### src/rtl/adpll_pkg.sv
// Shared definitions for the ADPLL loop controller: state encoding, sign tracking
// codes, default widths and small integer saturation helpers.
package adpll_pkg;

    typedef enum logic [1:0] {
        ST_IDLE    = 2'd0,
        ST_ACQUIRE = 2'd1,
        ST_TRACK   = 2'd2,
        ST_LOCKED  = 2'd3
    } adpll_state_e;

    // Sign of the previous nonzero phase-error sample seen in ACQUIRE.
    localparam logic [1:0] PS_NONE = 2'b00;
    localparam logic [1:0] PS_POS  = 2'b01;
    localparam logic [1:0] PS_NEG  = 2'b10;

    localparam int DEF_CTRL_WIDTH = 5;
    localparam int DEF_PDET_WIDTH = 8;
    localparam int DEF_INT_WIDTH  = 12;
    localparam int DEF_FRAC_BITS  = 4;

    function automatic int sat_s(input int x, input int w);
        int hi;
        int lo;
        hi = (1 << (w - 1)) - 1;
        lo = -(1 << (w - 1));
        if (x > hi) return hi;
        if (x < lo) return lo;
        return x;
    endfunction

    function automatic int clamp_u(input int x, input int w);
        int hi;
        hi = (1 << w) - 1;
        if (x > hi) return hi;
        if (x < 0)  return 0;
        return x;
    endfunction

    function automatic int abs_s(input int x);
        return (x < 0) ? -x : x;
    endfunction

endpackage

### src/rtl/adpll_lock_detect.sv
// Lock qualification: counts consecutive in-window samples in TRACK and flags
// loss of lock in LOCKED using a wider unlock window for hysteresis.
module adpll_lock_detect
    import adpll_pkg::*;
#(
    parameter int PDET_WIDTH    = 8,
    parameter int LOCK_THRESH   = 2,
    parameter int UNLOCK_THRESH = 8,
    parameter int LOCK_COUNT    = 16
) (
    input  logic                clk_i,
    input  logic                rst_ni,
    input  logic                clear_i,
    input  logic                sample_i,
    input  adpll_state_e        mode_i,
    input  logic [PDET_WIDTH:0] abs_err_i,
    output logic                lock_req_o,
    output logic                unlock_req_o
);

    localparam int CNT_W = $clog2(LOCK_COUNT + 1);
    localparam logic [CNT_W-1:0]    CNT_MAX  = CNT_W'(LOCK_COUNT);
    localparam logic [PDET_WIDTH:0] LOCK_T   = (PDET_WIDTH + 1)'(LOCK_THRESH);
    localparam logic [PDET_WIDTH:0] UNLOCK_T = (PDET_WIDTH + 1)'(UNLOCK_THRESH);

    logic [CNT_W-1:0] cnt_q, cnt_d;
    logic             in_window;
    logic             out_hyst;

    assign in_window = (abs_err_i <= LOCK_T);
    assign out_hyst  = (abs_err_i > UNLOCK_T);

    always_comb begin
        cnt_d        = cnt_q;
        lock_req_o   = 1'b0;
        unlock_req_o = 1'b0;
        if (clear_i) begin
            cnt_d = '0;
        end else if (sample_i) begin
            case (mode_i)
                ST_TRACK: begin
                    if (in_window) begin
                        // Counter pins at LOCK_COUNT instead of wrapping.
                        if (cnt_q < CNT_MAX) cnt_d = cnt_q + 1'b1;
                        lock_req_o = (cnt_q >= CNT_MAX - 1'b1);
                    end else begin
                        cnt_d = '0;
                    end
                end
                ST_LOCKED: begin
                    if (out_hyst) begin
                        unlock_req_o = 1'b1;
                        cnt_d        = '0;
                    end
                end
                default: cnt_d = '0;
            endcase
        end
    end

    always_ff @(posedge clk_i or negedge rst_ni) begin
        if (!rst_ni) cnt_q <= '0;
        else         cnt_q <= cnt_d;
    end

endmodule

### src/rtl/adpll_loop_ctrl.sv
// ADPLL loop controller: saturating integral filter with ACQUIRE/TRACK gain switching,
// lock detection and ring-oscillator frequency-select mapping. ADPLL_PROP_PATH_EN adds a proportional path.
module adpll_loop_ctrl
    import adpll_pkg::*;
#(
    parameter int CTRL_WIDTH    = DEF_CTRL_WIDTH,
    parameter int PDET_WIDTH    = DEF_PDET_WIDTH,
    parameter int INT_WIDTH     = DEF_INT_WIDTH,
    parameter int FRAC_BITS     = DEF_FRAC_BITS,
    parameter int BIAS          = 16,
    parameter int ACQ_SHIFT     = 0,
    parameter int TRK_SHIFT     = 2,
    parameter int LOCK_THRESH   = 2,
    parameter int UNLOCK_THRESH = 8,
    parameter int LOCK_COUNT    = 16,
    parameter int KP_SHIFT      = 1
) (
    input  logic                         fpga_clk_i,
    input  logic                         reset_n_i,
    input  logic                         enable_i,
    input  logic signed [PDET_WIDTH-1:0] error_i,
    input  logic                         error_valid_i,
    output logic        [CTRL_WIDTH-1:0] freq_sel_o,
    output logic signed [CTRL_WIDTH-1:0] dco_cc_o,
    output logic                         locked_o,
    output logic                         lost_lock_o,
    output logic                         [1:0] state_o
);

    if (INT_WIDTH < CTRL_WIDTH + FRAC_BITS) begin : g_bad_int_width
        $error("INT_WIDTH must be at least CTRL_WIDTH+FRAC_BITS");
    end
    if (KP_SHIFT < 0 || KP_SHIFT >= PDET_WIDTH) begin : g_bad_kp_shift
        $error("KP_SHIFT out of range");
    end

    adpll_state_e                 state_q;
    logic signed [INT_WIDTH-1:0]  integ_q, integ_d;
    logic signed [CTRL_WIDTH-1:0] dco_cc_q, dco_cc_d;
    logic        [CTRL_WIDTH-1:0] freq_sel_q, freq_sel_d;
    logic        [1:0]            prev_sign_q;
    logic                         locked_q;
    logic                         lost_lock_q;

    logic [PDET_WIDTH:0] abs_err;
    logic                err_zero;
    logic                err_neg;
    logic                sign_flip;
    logic                lock_req;
    logic                unlock_req;

    int step_n;
    int integ_n;
    int dco_raw;
    int dco_n;
    int freq_n;
    int abs_n;

    // Filter datapath evaluated in plain integers; all parameterised widths fit well within 32 bits.
    always_comb begin
        step_n = (state_q == ST_ACQUIRE) ? (int'(error_i) >>> ACQ_SHIFT)
                                         : (int'(error_i) >>> TRK_SHIFT);
        integ_n = sat_s(int'(integ_q) + step_n, INT_WIDTH);
        dco_raw = integ_n >>> FRAC_BITS;
`ifdef ADPLL_PROP_PATH_EN
        dco_raw = dco_raw + (int'(error_i) >>> KP_SHIFT);
`endif
        dco_n   = sat_s(dco_raw, CTRL_WIDTH);
        freq_n  = clamp_u(BIAS - dco_n, CTRL_WIDTH);
        abs_n   = abs_s(int'(error_i));

        integ_d    = INT_WIDTH'(integ_n);
        dco_cc_d   = CTRL_WIDTH'(dco_n);
        freq_sel_d = CTRL_WIDTH'(freq_n);
        abs_err    = (PDET_WIDTH + 1)'(abs_n);
    end

    assign err_zero  = (error_i == '0);
    assign err_neg   = error_i[PDET_WIDTH-1];
    assign sign_flip = ((prev_sign_q == PS_POS) && err_neg) ||
                       ((prev_sign_q == PS_NEG) && !err_neg && !err_zero);

    adpll_lock_detect #(
        .PDET_WIDTH   (PDET_WIDTH),
        .LOCK_THRESH  (LOCK_THRESH),
        .UNLOCK_THRESH(UNLOCK_THRESH),
        .LOCK_COUNT   (LOCK_COUNT)
    ) u_lock_detect (
        .clk_i       (fpga_clk_i),
        .rst_ni      (reset_n_i),
        .clear_i     (!enable_i),
        .sample_i    (error_valid_i),
        .mode_i      (state_q),
        .abs_err_i   (abs_err),
        .lock_req_o  (lock_req),
        .unlock_req_o(unlock_req)
    );

    always_ff @(posedge fpga_clk_i or negedge reset_n_i) begin
        if (!reset_n_i) begin
            state_q     <= ST_IDLE;
            integ_q     <= '0;
            dco_cc_q    <= '0;
            freq_sel_q  <= CTRL_WIDTH'(BIAS);
            prev_sign_q <= PS_NONE;
            locked_q    <= 1'b0;
            lost_lock_q <= 1'b0;
        end else if (!enable_i) begin
            state_q     <= ST_IDLE;
            integ_q     <= '0;
            dco_cc_q    <= '0;
            freq_sel_q  <= CTRL_WIDTH'(BIAS);
            prev_sign_q <= PS_NONE;
            locked_q    <= 1'b0;
            lost_lock_q <= 1'b0;
        end else begin
            lost_lock_q <= 1'b0;
            if (state_q == ST_IDLE) begin
                state_q <= ST_ACQUIRE;
            end else if (error_valid_i) begin
                integ_q    <= integ_d;
                dco_cc_q   <= dco_cc_d;
                freq_sel_q <= freq_sel_d;
                case (state_q)
                    ST_ACQUIRE: begin
                        if (err_zero || sign_flip) state_q <= ST_TRACK;
                        if (!err_zero) prev_sign_q <= err_neg ? PS_NEG : PS_POS;
                    end
                    ST_TRACK: begin
                        if (lock_req) begin
                            state_q  <= ST_LOCKED;
                            locked_q <= 1'b1;
                        end
                    end
                    ST_LOCKED: begin
                        if (unlock_req) begin
                            state_q     <= ST_TRACK;
                            locked_q    <= 1'b0;
                            lost_lock_q <= 1'b1;
                        end
                    end
                    default: state_q <= ST_IDLE;
                endcase
            end
        end
    end

    assign freq_sel_o  = freq_sel_q;
    assign dco_cc_o    = dco_cc_q;
    assign locked_o    = locked_q;
    assign lost_lock_o = lost_lock_q;
    assign state_o     = state_q;

endmodule

### config.mk
export PLATFORM = ihp-sg13g2
export DESIGN_NAME = adpll_loop_ctrl
export DESIGN_NICKNAME = d
export VERILOG_FILES = /design/src/rtl/adpll_pkg.sv /design/src/rtl/adpll_lock_detect.sv /design/src/rtl/adpll_loop_ctrl.sv
export SDC_FILE = /design/constraint.sdc
export NUM_CORES = 1
export LEC_CHECK = 0
export ABC_AREA = 0
export BUFFER_PORTS_ARGS = -buffer_cell sg13g2_buf_4
export CORE_MARGIN = 30
export CORE_UTILIZATION = 50
export CTS_CLUSTER_SIZE = 6
export DETAILED_ROUTE_END_ITERATION = 6
export HOLD_SLACK_MARGIN = 0.06
export PLACE_DENSITY = 0.69
export RECOVER_POWER = 100
export SLEW_MARGIN = 20
export SYNTH_ARGS = -nofsm -noshare
export SYNTH_HDL_FRONTEND = slang
export SYNTH_SLANG_ARGS = --single-unit
### constraint.sdc
create_clock -name fpga_clk_i -period 2.5 [get_ports fpga_clk_i]
set_clock_uncertainty 0.15 [all_clocks]
set_input_delay 0.125 -clock fpga_clk_i [delete_from_list [all_inputs] [get_ports fpga_clk_i]]
set_output_delay 0.125 -clock fpga_clk_i [all_outputs]
set_load 0.02 [all_outputs]
==> flow_summary.ini, run 1 <==
[timing]
finalHoldViolations = 0
fin_crit_ns = 2.46
slew_violations = 0
rsz0062_at_grt = yes
relSlewSlack_pct = 85.8
drv_fanout = 0
setup_viol = 0
fmax_ghz = 0.407
setup-tns-final_ns = 0
worst_pin_slew_ns = 0.356
setup_ws_ns = 0.0431
fin_crit_sh_pct = 98.3

[die]
ios = 26
fp-row-count = 26
n_tap_cell = 0
chipWidth_um = 162
dieArea_um2 = 26200
die_h_um = 162
core_area_um2 = 9950
start_util_pct = 52.1

[power_and_ir_drop]
sw_frac_of_total_pct = 38.4
p_comb_share_pct = 52.8
p_per_area_nw_per_um2 = 459
leakagePower_nw = 278
power.net_switching_mw = 1.04
finalPower_mw = 2.70
intPower_mw = 1.66
irDropWorstVdd_mv = 5.28
pwr-share-seq_pct = 36.5
clkPwrFrac_pct = 10.7

[clock_network]
cts_inserted_buffers = 9
clk_pin_slew_ns = 0.04
htreeDepth = 3
clockBufferDepth = 2
clock_latency_ns = 0.22
clock_sinks = 32
root_buffer = buf_4
cts_tree = built

[setup_path]
critPathBufInv = 3
cp-startpoint = state_o[1]
crit_family = simple AND/OR/NAND/NOR gates
critPathRequiredTime_ns = 2.44
crit_path_frequent_cell = buf_1
endpoint_kind = register
crit_fanout = 5
path_depth = 14
path_class = register to register
worstSetupStartpointType = register
cpMaxStageDelayCell = o21ai_1
reg2reg_from = state_o[1]
path_cells = nand2b_2 -> buf_1 -> mux2_1 -> nand2_1 -> o21ai_1 -> buf_1 -> a221oi_1 -> or4_1 -> o21ai_1 -> nand3_1 -> buf_1 -> or4_1 -> a21o_1 -> a22oi_1
rr_worst_depth = 14
critPathMaxStageDelay_ns = 0.25
cp.arrival_ns = 2.40

[worst_hold_path]
hold_depth = 5
hp-class = input port to register
hp-start = error_i[3]

[placed_design]
hpwl_mm = 8.63
portBuffers = 25
dp_slack_ns = 0.0288
place_area_um2 = 5570
place_congestion = 0.486

[synth]
netlist_instances = 392
yosys-top-cells-area = dfrbpq_1 30%, o21ai_1 7.0%, a21o_1 5.4%
synth_cell_types = 36
synth_area_per_cell_um2 = 13.2
synth_top_area_share_pct = 30.2
synth_top_cell_by_area = dfrbpq_1
ys_seq_area_share_pct = 30.2
synth_area_um2 = 5180
ys_warn_count = 1
ys_seq_elements = 32
syn_nets = 404

[run]
cap_violations = 0

[global_route]
antenna_found_initial = 0
grt_pass1_wl_mm = 17.5
grt_pass1_vias = 3015
grt_use_total_pct = 5.69
gr-total-overflow = 0
grt_max_degree = 9

[detailed_routing]
dr.pass1.iters = 5
drtIter0Drc = 224
drt-total-wl_mm = 10.9
wl_per_cell_um = 23.3
ant_nets = 0
viasPerCell = 6.45
vias = 2999
drc = 0

[cells_and_area]
final_core_util_pct = 59.1
n_antenna_cell = 0
final_area_um2 = 5880
num-nets-final = 472
layout-area-overhead-vs-synth_pct = 13.5
drive_gt1_share_pct = 9.46

[outcome]
status = complete, no violations
[per-stage QoR]
stage               hold WS, ns  instances
floorplan                0.0720        392
global placement          0.143        430
detailed placement        0.147        430
CTS                       0.142        450
global route              0.164        465
finish                    0.155        465
[worst reg2reg max path: cells and delay by family, from the launching register on]
kind                   cells  stage delay, ns
AND/OR/NAND/NOR            5            0.81
AO/OA/AOI/OAI              5            0.69
buffers and inverters      3            0.34
flip-flops                 1            0.19
multiplexers               1            0.15
[placed cells by master (no fill, tap or decap), types with 4 or more instances in the layout]
master | synthesis | layout
buf_1 | 23 | 73
o21ai_1 | 40 | 40
nand2_1 | 37 | 36
dfrbpq_1 | 32 | 30
nor2_1 | 27 | 26
a21oi_1 | 29 | 26
a21o_1 | 22 | 22
inv_1 | 20 | 20
buf_4 | 1 | 19
nand3_1 | 15 | 15
a221oi_1 | 15 | 15
and2_1 | 13 | 13
xnor2_1 | 11 | 11
or2_1 | 11 | 11
mux2_1 | 12 | 10
a22oi_1 | 10 | 10
nor3_1 | 11 | 10
or4_1 | 8 | 8
nor4_1 | 7 | 7
nor2b_1 | 7 | 7
buf_2 | 5 | 7
nand2b_1 | 6 | 6
nand4_1 | 6 | 6
xor2_1 | 4 | 4
a21oi_2 | 1 | 4
nand3b_1 | 4 | 4
dlygate4sd3_1 | 0 | 4
[synthesized netlist by cell type (all sizes together)]
cell	number
nand3	15
o21ai	40
and2	13
xor2	4
a221oi	15
or2	11
or4	8
a21o	22
and4	2
nand4	6
mux2	12
buf	31
nor2	27
nor2b	8
nand2b	7
nor4	8
nor3	13
and3	2
or3	3
dfrbpq	32
a21oi	30
xnor2	11
nand2	38
a22oi	10
nand3b	4
inv	20
[routing by layer]
metal / GRT usage (%) / up-vias / routed length (µm)
Metal4: 0.0862 / 0 / 593
Metal1: - / 1562 / -
Metal5: 0 / - / 0
Metal3: 8.65 / 104 / 4590
Metal2: 14.7 / 1333 / 5680
[registers in the layout, indices dropped and copies added, names as in the netlist]
name / flops
freq_sel_o: 5
state_o: 2
locked_o: 1
integ_q: 12
lost_lock_o: 1
dco_cc_o: 4
u_lock_detect.cnt_q: 5
prev_sign_q: 2
[repair_timing]
item,4_1_cts,5_1_grt
setup buffers,0,15
resized for setup,0,18
hold endpoints to repair,8,0
endpoints found under the setup margin,0,9
hold buffers,4,0
[kinds of logic after synthesis]
group / share of synthesized area, %
multiplexers: 4.20
XOR/XNOR: 4.20
AO/OA/AOI/OAI: 24.0
flip-flops: 30.2
AND/OR/NAND/NOR: 29.5
buffers and inverters: 7.81
[path summary, 6_finish.rpt]
path	end	slack, ns
setup / recovery	freq_sel_o[2]	0.04
hold / removal	lost_lock_o	0.15
setup reg to reg	freq_sel_o[2]	0.04
hold reg to reg	u_lock_detect.cnt_q[3]	0.16
max in group asynchronous	integ_q[9]	1.33
min in group asynchronous	u_lock_detect.cnt_q[1]	0.36
[power by group through the flow]
stage | Combinational, mW | Sequential [mW] | Clock, mW
floorplan | 1.02 | 1.00 | 0
global placement | 1.35 | 0.996 | 0
detailed placement | 1.36 | 0.999 | 0
CTS | 1.37 | 0.989 | 0.298
global route | 1.58 | 1.00 | 0.316
finish | 1.43 | 0.985 | 0.290
[final cells by class]
class,count,area [µm²]
Clock buffer,16,181
Inverter,20,109
Fill cell,584,4070
Timing Repair Buffer,88,777
Sequential cell,32,1570
Multi-Input combinational cell,309,3250
Power figures use the tool's default switching activity.
==> run 2, diff against run 1 <==
- CORE_UTILIZATION: 50 -> 55
- PLACE_DENSITY: 0.69 -> 0.75
==> run 2 against run 1 <==
  * Clock-buffer cell count unchanged
  * Wire length is 1.0% higher
  * Sequential share of layout area rose by 0.15 points
  * Register-to-register slack about the same
  * Sequential power barely moved
  * Global-route usage up 0.24 points
  * Combinational power is essentially flat
  * Non-clock buffer count shrank 5
  * Critical endpoint is now dco_cc_o[2]
  * Largest cell class unchanged
  * Highest routed layer unchanged
==> flow_summary.ini, run 2 (synthesis results as in run 1) <==
[cells_and_area]
fillCellCount = 491
drive_gt1_share_pct = 10.0
mostFrequentLayoutCell = buf_1
layout_common_cells = 67 x buf_1, 40 x o21ai_1, 37 x nand2_1, 31 x dfrbpq_1, 28 x a21oi_1
largest_register_ffs = 12
seq_area_um2 = 1570
multi_input_area_um2 = 3260
layout-area-overhead-vs-synth_pct = 12.7
n_antenna_cell = 0
top_register = integ_q
num-nets-final = 467

[detailed_routing]
ant_nets = 0
viasPerCell = 6.66
drt-total-wl_mm = 11.0
drtIter0Drc = 274
vias = 3064
wl_per_cell_um = 23.8
dr.pass1.iters = 4
drc = 0

[clock_network]
cts_tree = built
clock_latency_ns = 0.22
clockBufferDepth = 2
clk_pin_slew_ns = 0.04
root_buffer = buf_4
clock_sinks = 32
htreeDepth = 3
cts_inserted_buffers = 9

[die]
start_util_pct = 56.9
dieArea_um2 = 24700
chipWidth_um = 157
fp-row-count = 25
die_h_um = 157
core_area_um2 = 9120
n_tap_cell = 0
ios = 26

[global_route]
grt_use_total_pct = 5.93
antenna_found_initial = 0
grt_max_degree = 9
gr-total-overflow = 0
grt_pass1_vias = 2865
grt_pass1_wl_mm = 17.1

[outcome]
status = complete, no violations

[timing]
setup_viol = 0
drv_fanout = 0
fin_crit_ns = 2.47
rsz0062_at_grt = yes
worst_pin_slew_ns = 0.260
finalHoldViolations = 0
slew_violations = 0
relSlewSlack_pct = 89.6
setup-tns-final_ns = 0
fmax_ghz = 0.405
fin_crit_sh_pct = 98.7

[power_and_ir_drop]
p_per_area_nw_per_um2 = 464
leakagePower_nw = 232
irDropWorstVdd_mv = 4.50
finalPower_mw = 2.71

[setup_path]
path_class = register to register
critPathBufInv = 1
crit_family = simple AND/OR/NAND/NOR gates
critPathRequiredTime_ns = 2.45
rr_worst_depth = 12
worstSetupEndpoint = dco_cc_o[2]
cp-startpoint = state_o[1]
reg2reg_slack_ns = 0.03
r2r_end = dco_cc_o[2]
path_depth = 12
cp.arrival_ns = 2.42
critPathMaxStageDelay_ns = 0.24
cpMaxStageDelayCell = nor4_2
path_cells = nand2b_2 -> mux2_1 -> xnor2_1 -> nor4_2 -> a221oi_1 -> nor3_2 -> mux2_1 -> a22oi_1 -> nand3_1 -> buf_1 -> a221oi_1 -> a21o_1
reg2reg_from = state_o[1]
worstSetupStartpointType = register
endpoint_kind = register
crit_fanout = 7

[worst_hold_path]
hp-class = input port to register
hold_depth = 5
hp-start = error_i[3]

[placed_design]
place_congestion = 0.496
hpwl_mm = 8.54
portBuffers = 25

[run]
cap_violations = 0
## run 2: cell types whose count changed in the layout (fill, tap and decap cells not counted), moves of 2 or more
| cell | previous run | this run |
|---|---|---|
| a21oi_1 | 26 | 28 |
| buf_4 | 19 | 22 |
| dlygate4sd3_1 | 4 | 2 |
| buf_1 | 73 | 67 |
| a21oi_2 | 4 | 2 |
| nor3_2 | 3 | 5 |
| nor3_1 | 10 | 8 |
## run 2: worst reg2reg max path: cells and delay by family (launching register included)
family | cells | stage delay [ns]
XOR/XNOR | 1 | 0.13
multiplexers | 2 | 0.37
AND/OR/NAND/NOR | 4 | 0.74
buffers and inverters | 1 | 0.12
AO/OA/AOI/OAI | 4 | 0.64
flip-flops | 1 | 0.19
## run 2: metal layers
metal	GRT usage, %	share of wire, %	vias to the layer above	routed length [µm]
Metal3	9.14	42	126	4600
Metal1	-	-	1548	-
Metal2	15.1	52	1390	5670
Metal4	0.130	6.4	0	698
Metal5	0	0	-	0
## run 2: per-stage QoR
step                hold WS, ns  area [µm²]  utilization [%]  cells  setup slack (ns)
detailed placement        0.147        5520             60.6    423            0.0110
finish                    0.132        5840             64.1    460            0.0336
global placement          0.139        5520             60.6    423            0.0718
CTS                       0.111        5740             62.9    441           0.00195
floorplan                0.0720        5190                -    392           0.00751
global route              0.140        5840             64.1    460            -0.113
## run 2: power by group
group | internal [mW] | switching [mW] | total [mW]
Clock | 0.163 | 0.130 | 0.293
Sequential | 0.902 | 0.0814 | 0.983
Combinational | 0.591 | 0.844 | 1.44
Total | 1.66 | 1.05 | 2.71
## run 2: final cells by class
cell class	count	share of cell area, %
inverters	20	1.86
multi-input cells	309	55.7
clock buffers	16	3.10
flip-flops and latches	32	26.9
repair buffers	83	12.5
## run 2: how the worst min path moves through the flow
stage / to / slack [ns]
2_1_floorplan: dco_cc_o[0] / 0.07
3_3_place_gp: u_lock_detect.cnt_q[3] / 0.14
3_5_place_dp: u_lock_detect.cnt_q[3] / 0.15
4_1_cts: lost_lock_o / 0.11
5_1_grt: lost_lock_o / 0.14
6_report: lost_lock_o / 0.13
## run 2: repair_timing
action | 4_1_cts | 5_1_grt
hold buffers | 2 | 0
hold endpoints to repair | 4 | 0
gates resized for setup | 0 | 14
setup buffers | 0 | 19
setup endpoints to repair | 0 | 9
==> run 3, diff against run 2 <==
--- a/config.mk
+++ b/config.mk
@@ -13,2 +13,3 @@
 export DETAILED_ROUTE_END_ITERATION = 6
+export GPL_ROUTABILITY_DRIVEN = 0
 export HOLD_SLACK_MARGIN = 0.06
==> constraint.sdc (replaced) <==
create_clock -name fpga_clk_i -period 2.5 [get_ports fpga_clk_i]
set_clock_uncertainty 0.15 [all_clocks]
set_input_delay 0.25 -clock fpga_clk_i [delete_from_list [all_inputs] [get_ports fpga_clk_i]]
set_output_delay 0.25 -clock fpga_clk_i [all_outputs]
set_load 0.02 [all_outputs]
==> run 3 against run 2 <==
  * Cell area rose by 0.78%
  * Via count rose by 0.52%
  * Fmax fell by 0.83%
  * Hold slack got worse by 0.026 ns
  * Non-clock buffer count rose by 9
  * Critical path type unchanged
==> flow_summary.ini, run 3 (synthesis results as in run 1) <==
[worst_hold_path]
hp-start = error_valid_i
holdPathEnd = lost_lock_o
hold_depth = 3
hp-class = input port to register

[setup_path]
reg2reg_from = state_o[1]
reg2reg_slack_ns = 0.01
rr_worst_depth = 13
critPathRequiredTime_ns = 2.45
r2r_end = dco_cc_o[0]
path_class = register to register
crit_fanout = 4
worstSetupStartpointType = register
endpoint_kind = register
cp.arrival_ns = 2.44

[timing]
fin_crit_ns = 2.49
drv_fanout = 0
setup_ws_ns = 0.0129
worst_pin_slew_ns = 0.258
setup_viol = 0
setup-tns-final_ns = 0
slew_violations = 0
finalHoldViolations = 0
fin_crit_sh_pct = 99.5
relSlewSlack_pct = 89.7
fmax_ghz = 0.402
rsz0062_at_grt = yes

[cells_and_area]
final_core_util_pct = 64.6
mostFrequentLayoutCell = buf_1
num-nets-final = 476
largest_register_ffs = 12
layout_common_cells = 82 x buf_1, 40 x o21ai_1, 37 x nand2_1, 31 x dfrbpq_1, 28 x a21oi_1
layout-area-overhead-vs-synth_pct = 13.6
top_register = integ_q
drive_gt1_share_pct = 8.96
n_antenna_cell = 0

[clock_network]
clk_pin_slew_ns = 0.04
clock_latency_ns = 0.22
htreeDepth = 3
cts_inserted_buffers = 9
clockBufferDepth = 2
root_buffer = buf_4
clock_sinks = 32
cts_tree = built

[run]
cap_violations = 0

[power_and_ir_drop]
power.net_switching_mw = 1.06
p_per_area_nw_per_um2 = 466
clkPwrFrac_pct = 10.6
irDropWorstVdd_mv = 4.31
intPower_mw = 1.68
p_comb_share_pct = 53.5
sw_frac_of_total_pct = 38.8
pwr-share-seq_pct = 35.9
leakagePower_nw = 225

[detailed_routing]
drtIter0Drc = 223
drt-total-wl_mm = 11.0
dr.pass1.iters = 4
drc = 0
viasPerCell = 6.57
wl_per_cell_um = 23.5
vias = 3080
wl_metal3_mm = 4.46
highest_layer = Metal4
dr_wl_metal4_um = 733
ant_nets = 0
wl_metal2_mm = 5.83

[die]
chipWidth_um = 157
ios = 26
core_area_um2 = 9120
die_h_um = 157
n_tap_cell = 0
dieArea_um2 = 24700
start_util_pct = 56.9
fp-row-count = 25

[global_route]
grt_use_total_pct = 6.06
gr-total-overflow = 0
antenna_found_initial = 0
grt_pass1_vias = 2974
grt_max_degree = 9
grt_pass1_wl_mm = 17.4

[placed_design]
dp_slack_ns = -0.0556
hpwl_mm = 8.61
portBuffers = 25

[outcome]
status = complete, no violations
[run 3: per-stage QoR]
step	hold slack [ns]	std cells	total power [mW]	instance area, µm²
after floorplan	0.120	392	2.02	5190
after global placement	0.138	428	2.34	5560
after detailed placement	0.142	428	2.36	5560
after CTS	0.0865	449	2.67	5800
after global routing	0.0913	469	2.93	5890
final	0.106	469	2.74	5890
[run 3: worst max-delay path by stage]
stage	startpoint	endpoint	slack (ns)	cells after the start
2_1_floorplan	state_o[1]	freq_sel_o[0]	0.008	15
3_5_place_dp	state_o[0]	freq_sel_o[3]	-0.06	13
6_report	state_o[1]	dco_cc_o[0]	0.01	13
3_3_place_gp	state_o[0]	freq_sel_o[3]	-0.01	13
4_1_cts	state_o[1]	dco_cc_o[0]	0.03	13
5_1_grt	state_o[1]	dco_cc_o[0]	-0.11	14
[run 3: layer usage]
layer   up-vias  global-route usage (%)
Metal5        -                       0
Metal4        0                   0.111
Metal3      112                    9.16
Metal2     1395                    15.7
Metal1     1573                       -
[run 3: layout make-up]
cell class | count | area (µm²)
Clock buffer | 16 | 181
Fill cell | 511 | 3230
Inverter | 20 | 109
Multi-Input combinational cell | 309 | 3270
Sequential cell | 32 | 1570
Timing Repair Buffer | 92 | 764
[run 3: repair_timing]
action	CTS	global route
resized for setup	1	15
setup endpoints to repair	8	9
pin swaps	3	22
endpoints found under the hold margin	1	0
setup buffers	4	20
hold buffers	1	0
[run 3: worst max-delay path, stage by stage, from the launching register on]
cell and delay, ns:
dfrbpq_2 0.19, nand2b_2 0.15, buf_8 0.11, mux2_1 0.14, xnor2_1 0.13, nor4_2 0.24
a221oi_1 0.19, nor3_2 0.18, mux2_1 0.20, a22oi_1 0.15, o21ai_1 0.14, buf_2 0.11
a221oi_1 0.17, a21o_1 0.11
[run 3: power groups by stage]
stage	combinational, mW	clock [mW]	sequential, mW
finish	1.47	0.291	0.984
global route	1.61	0.321	0.999
CTS	1.39	0.296	0.989
detailed placement	1.37	0	0.997
global placement	1.34	0	0.994
floorplan	1.02	0	1.00
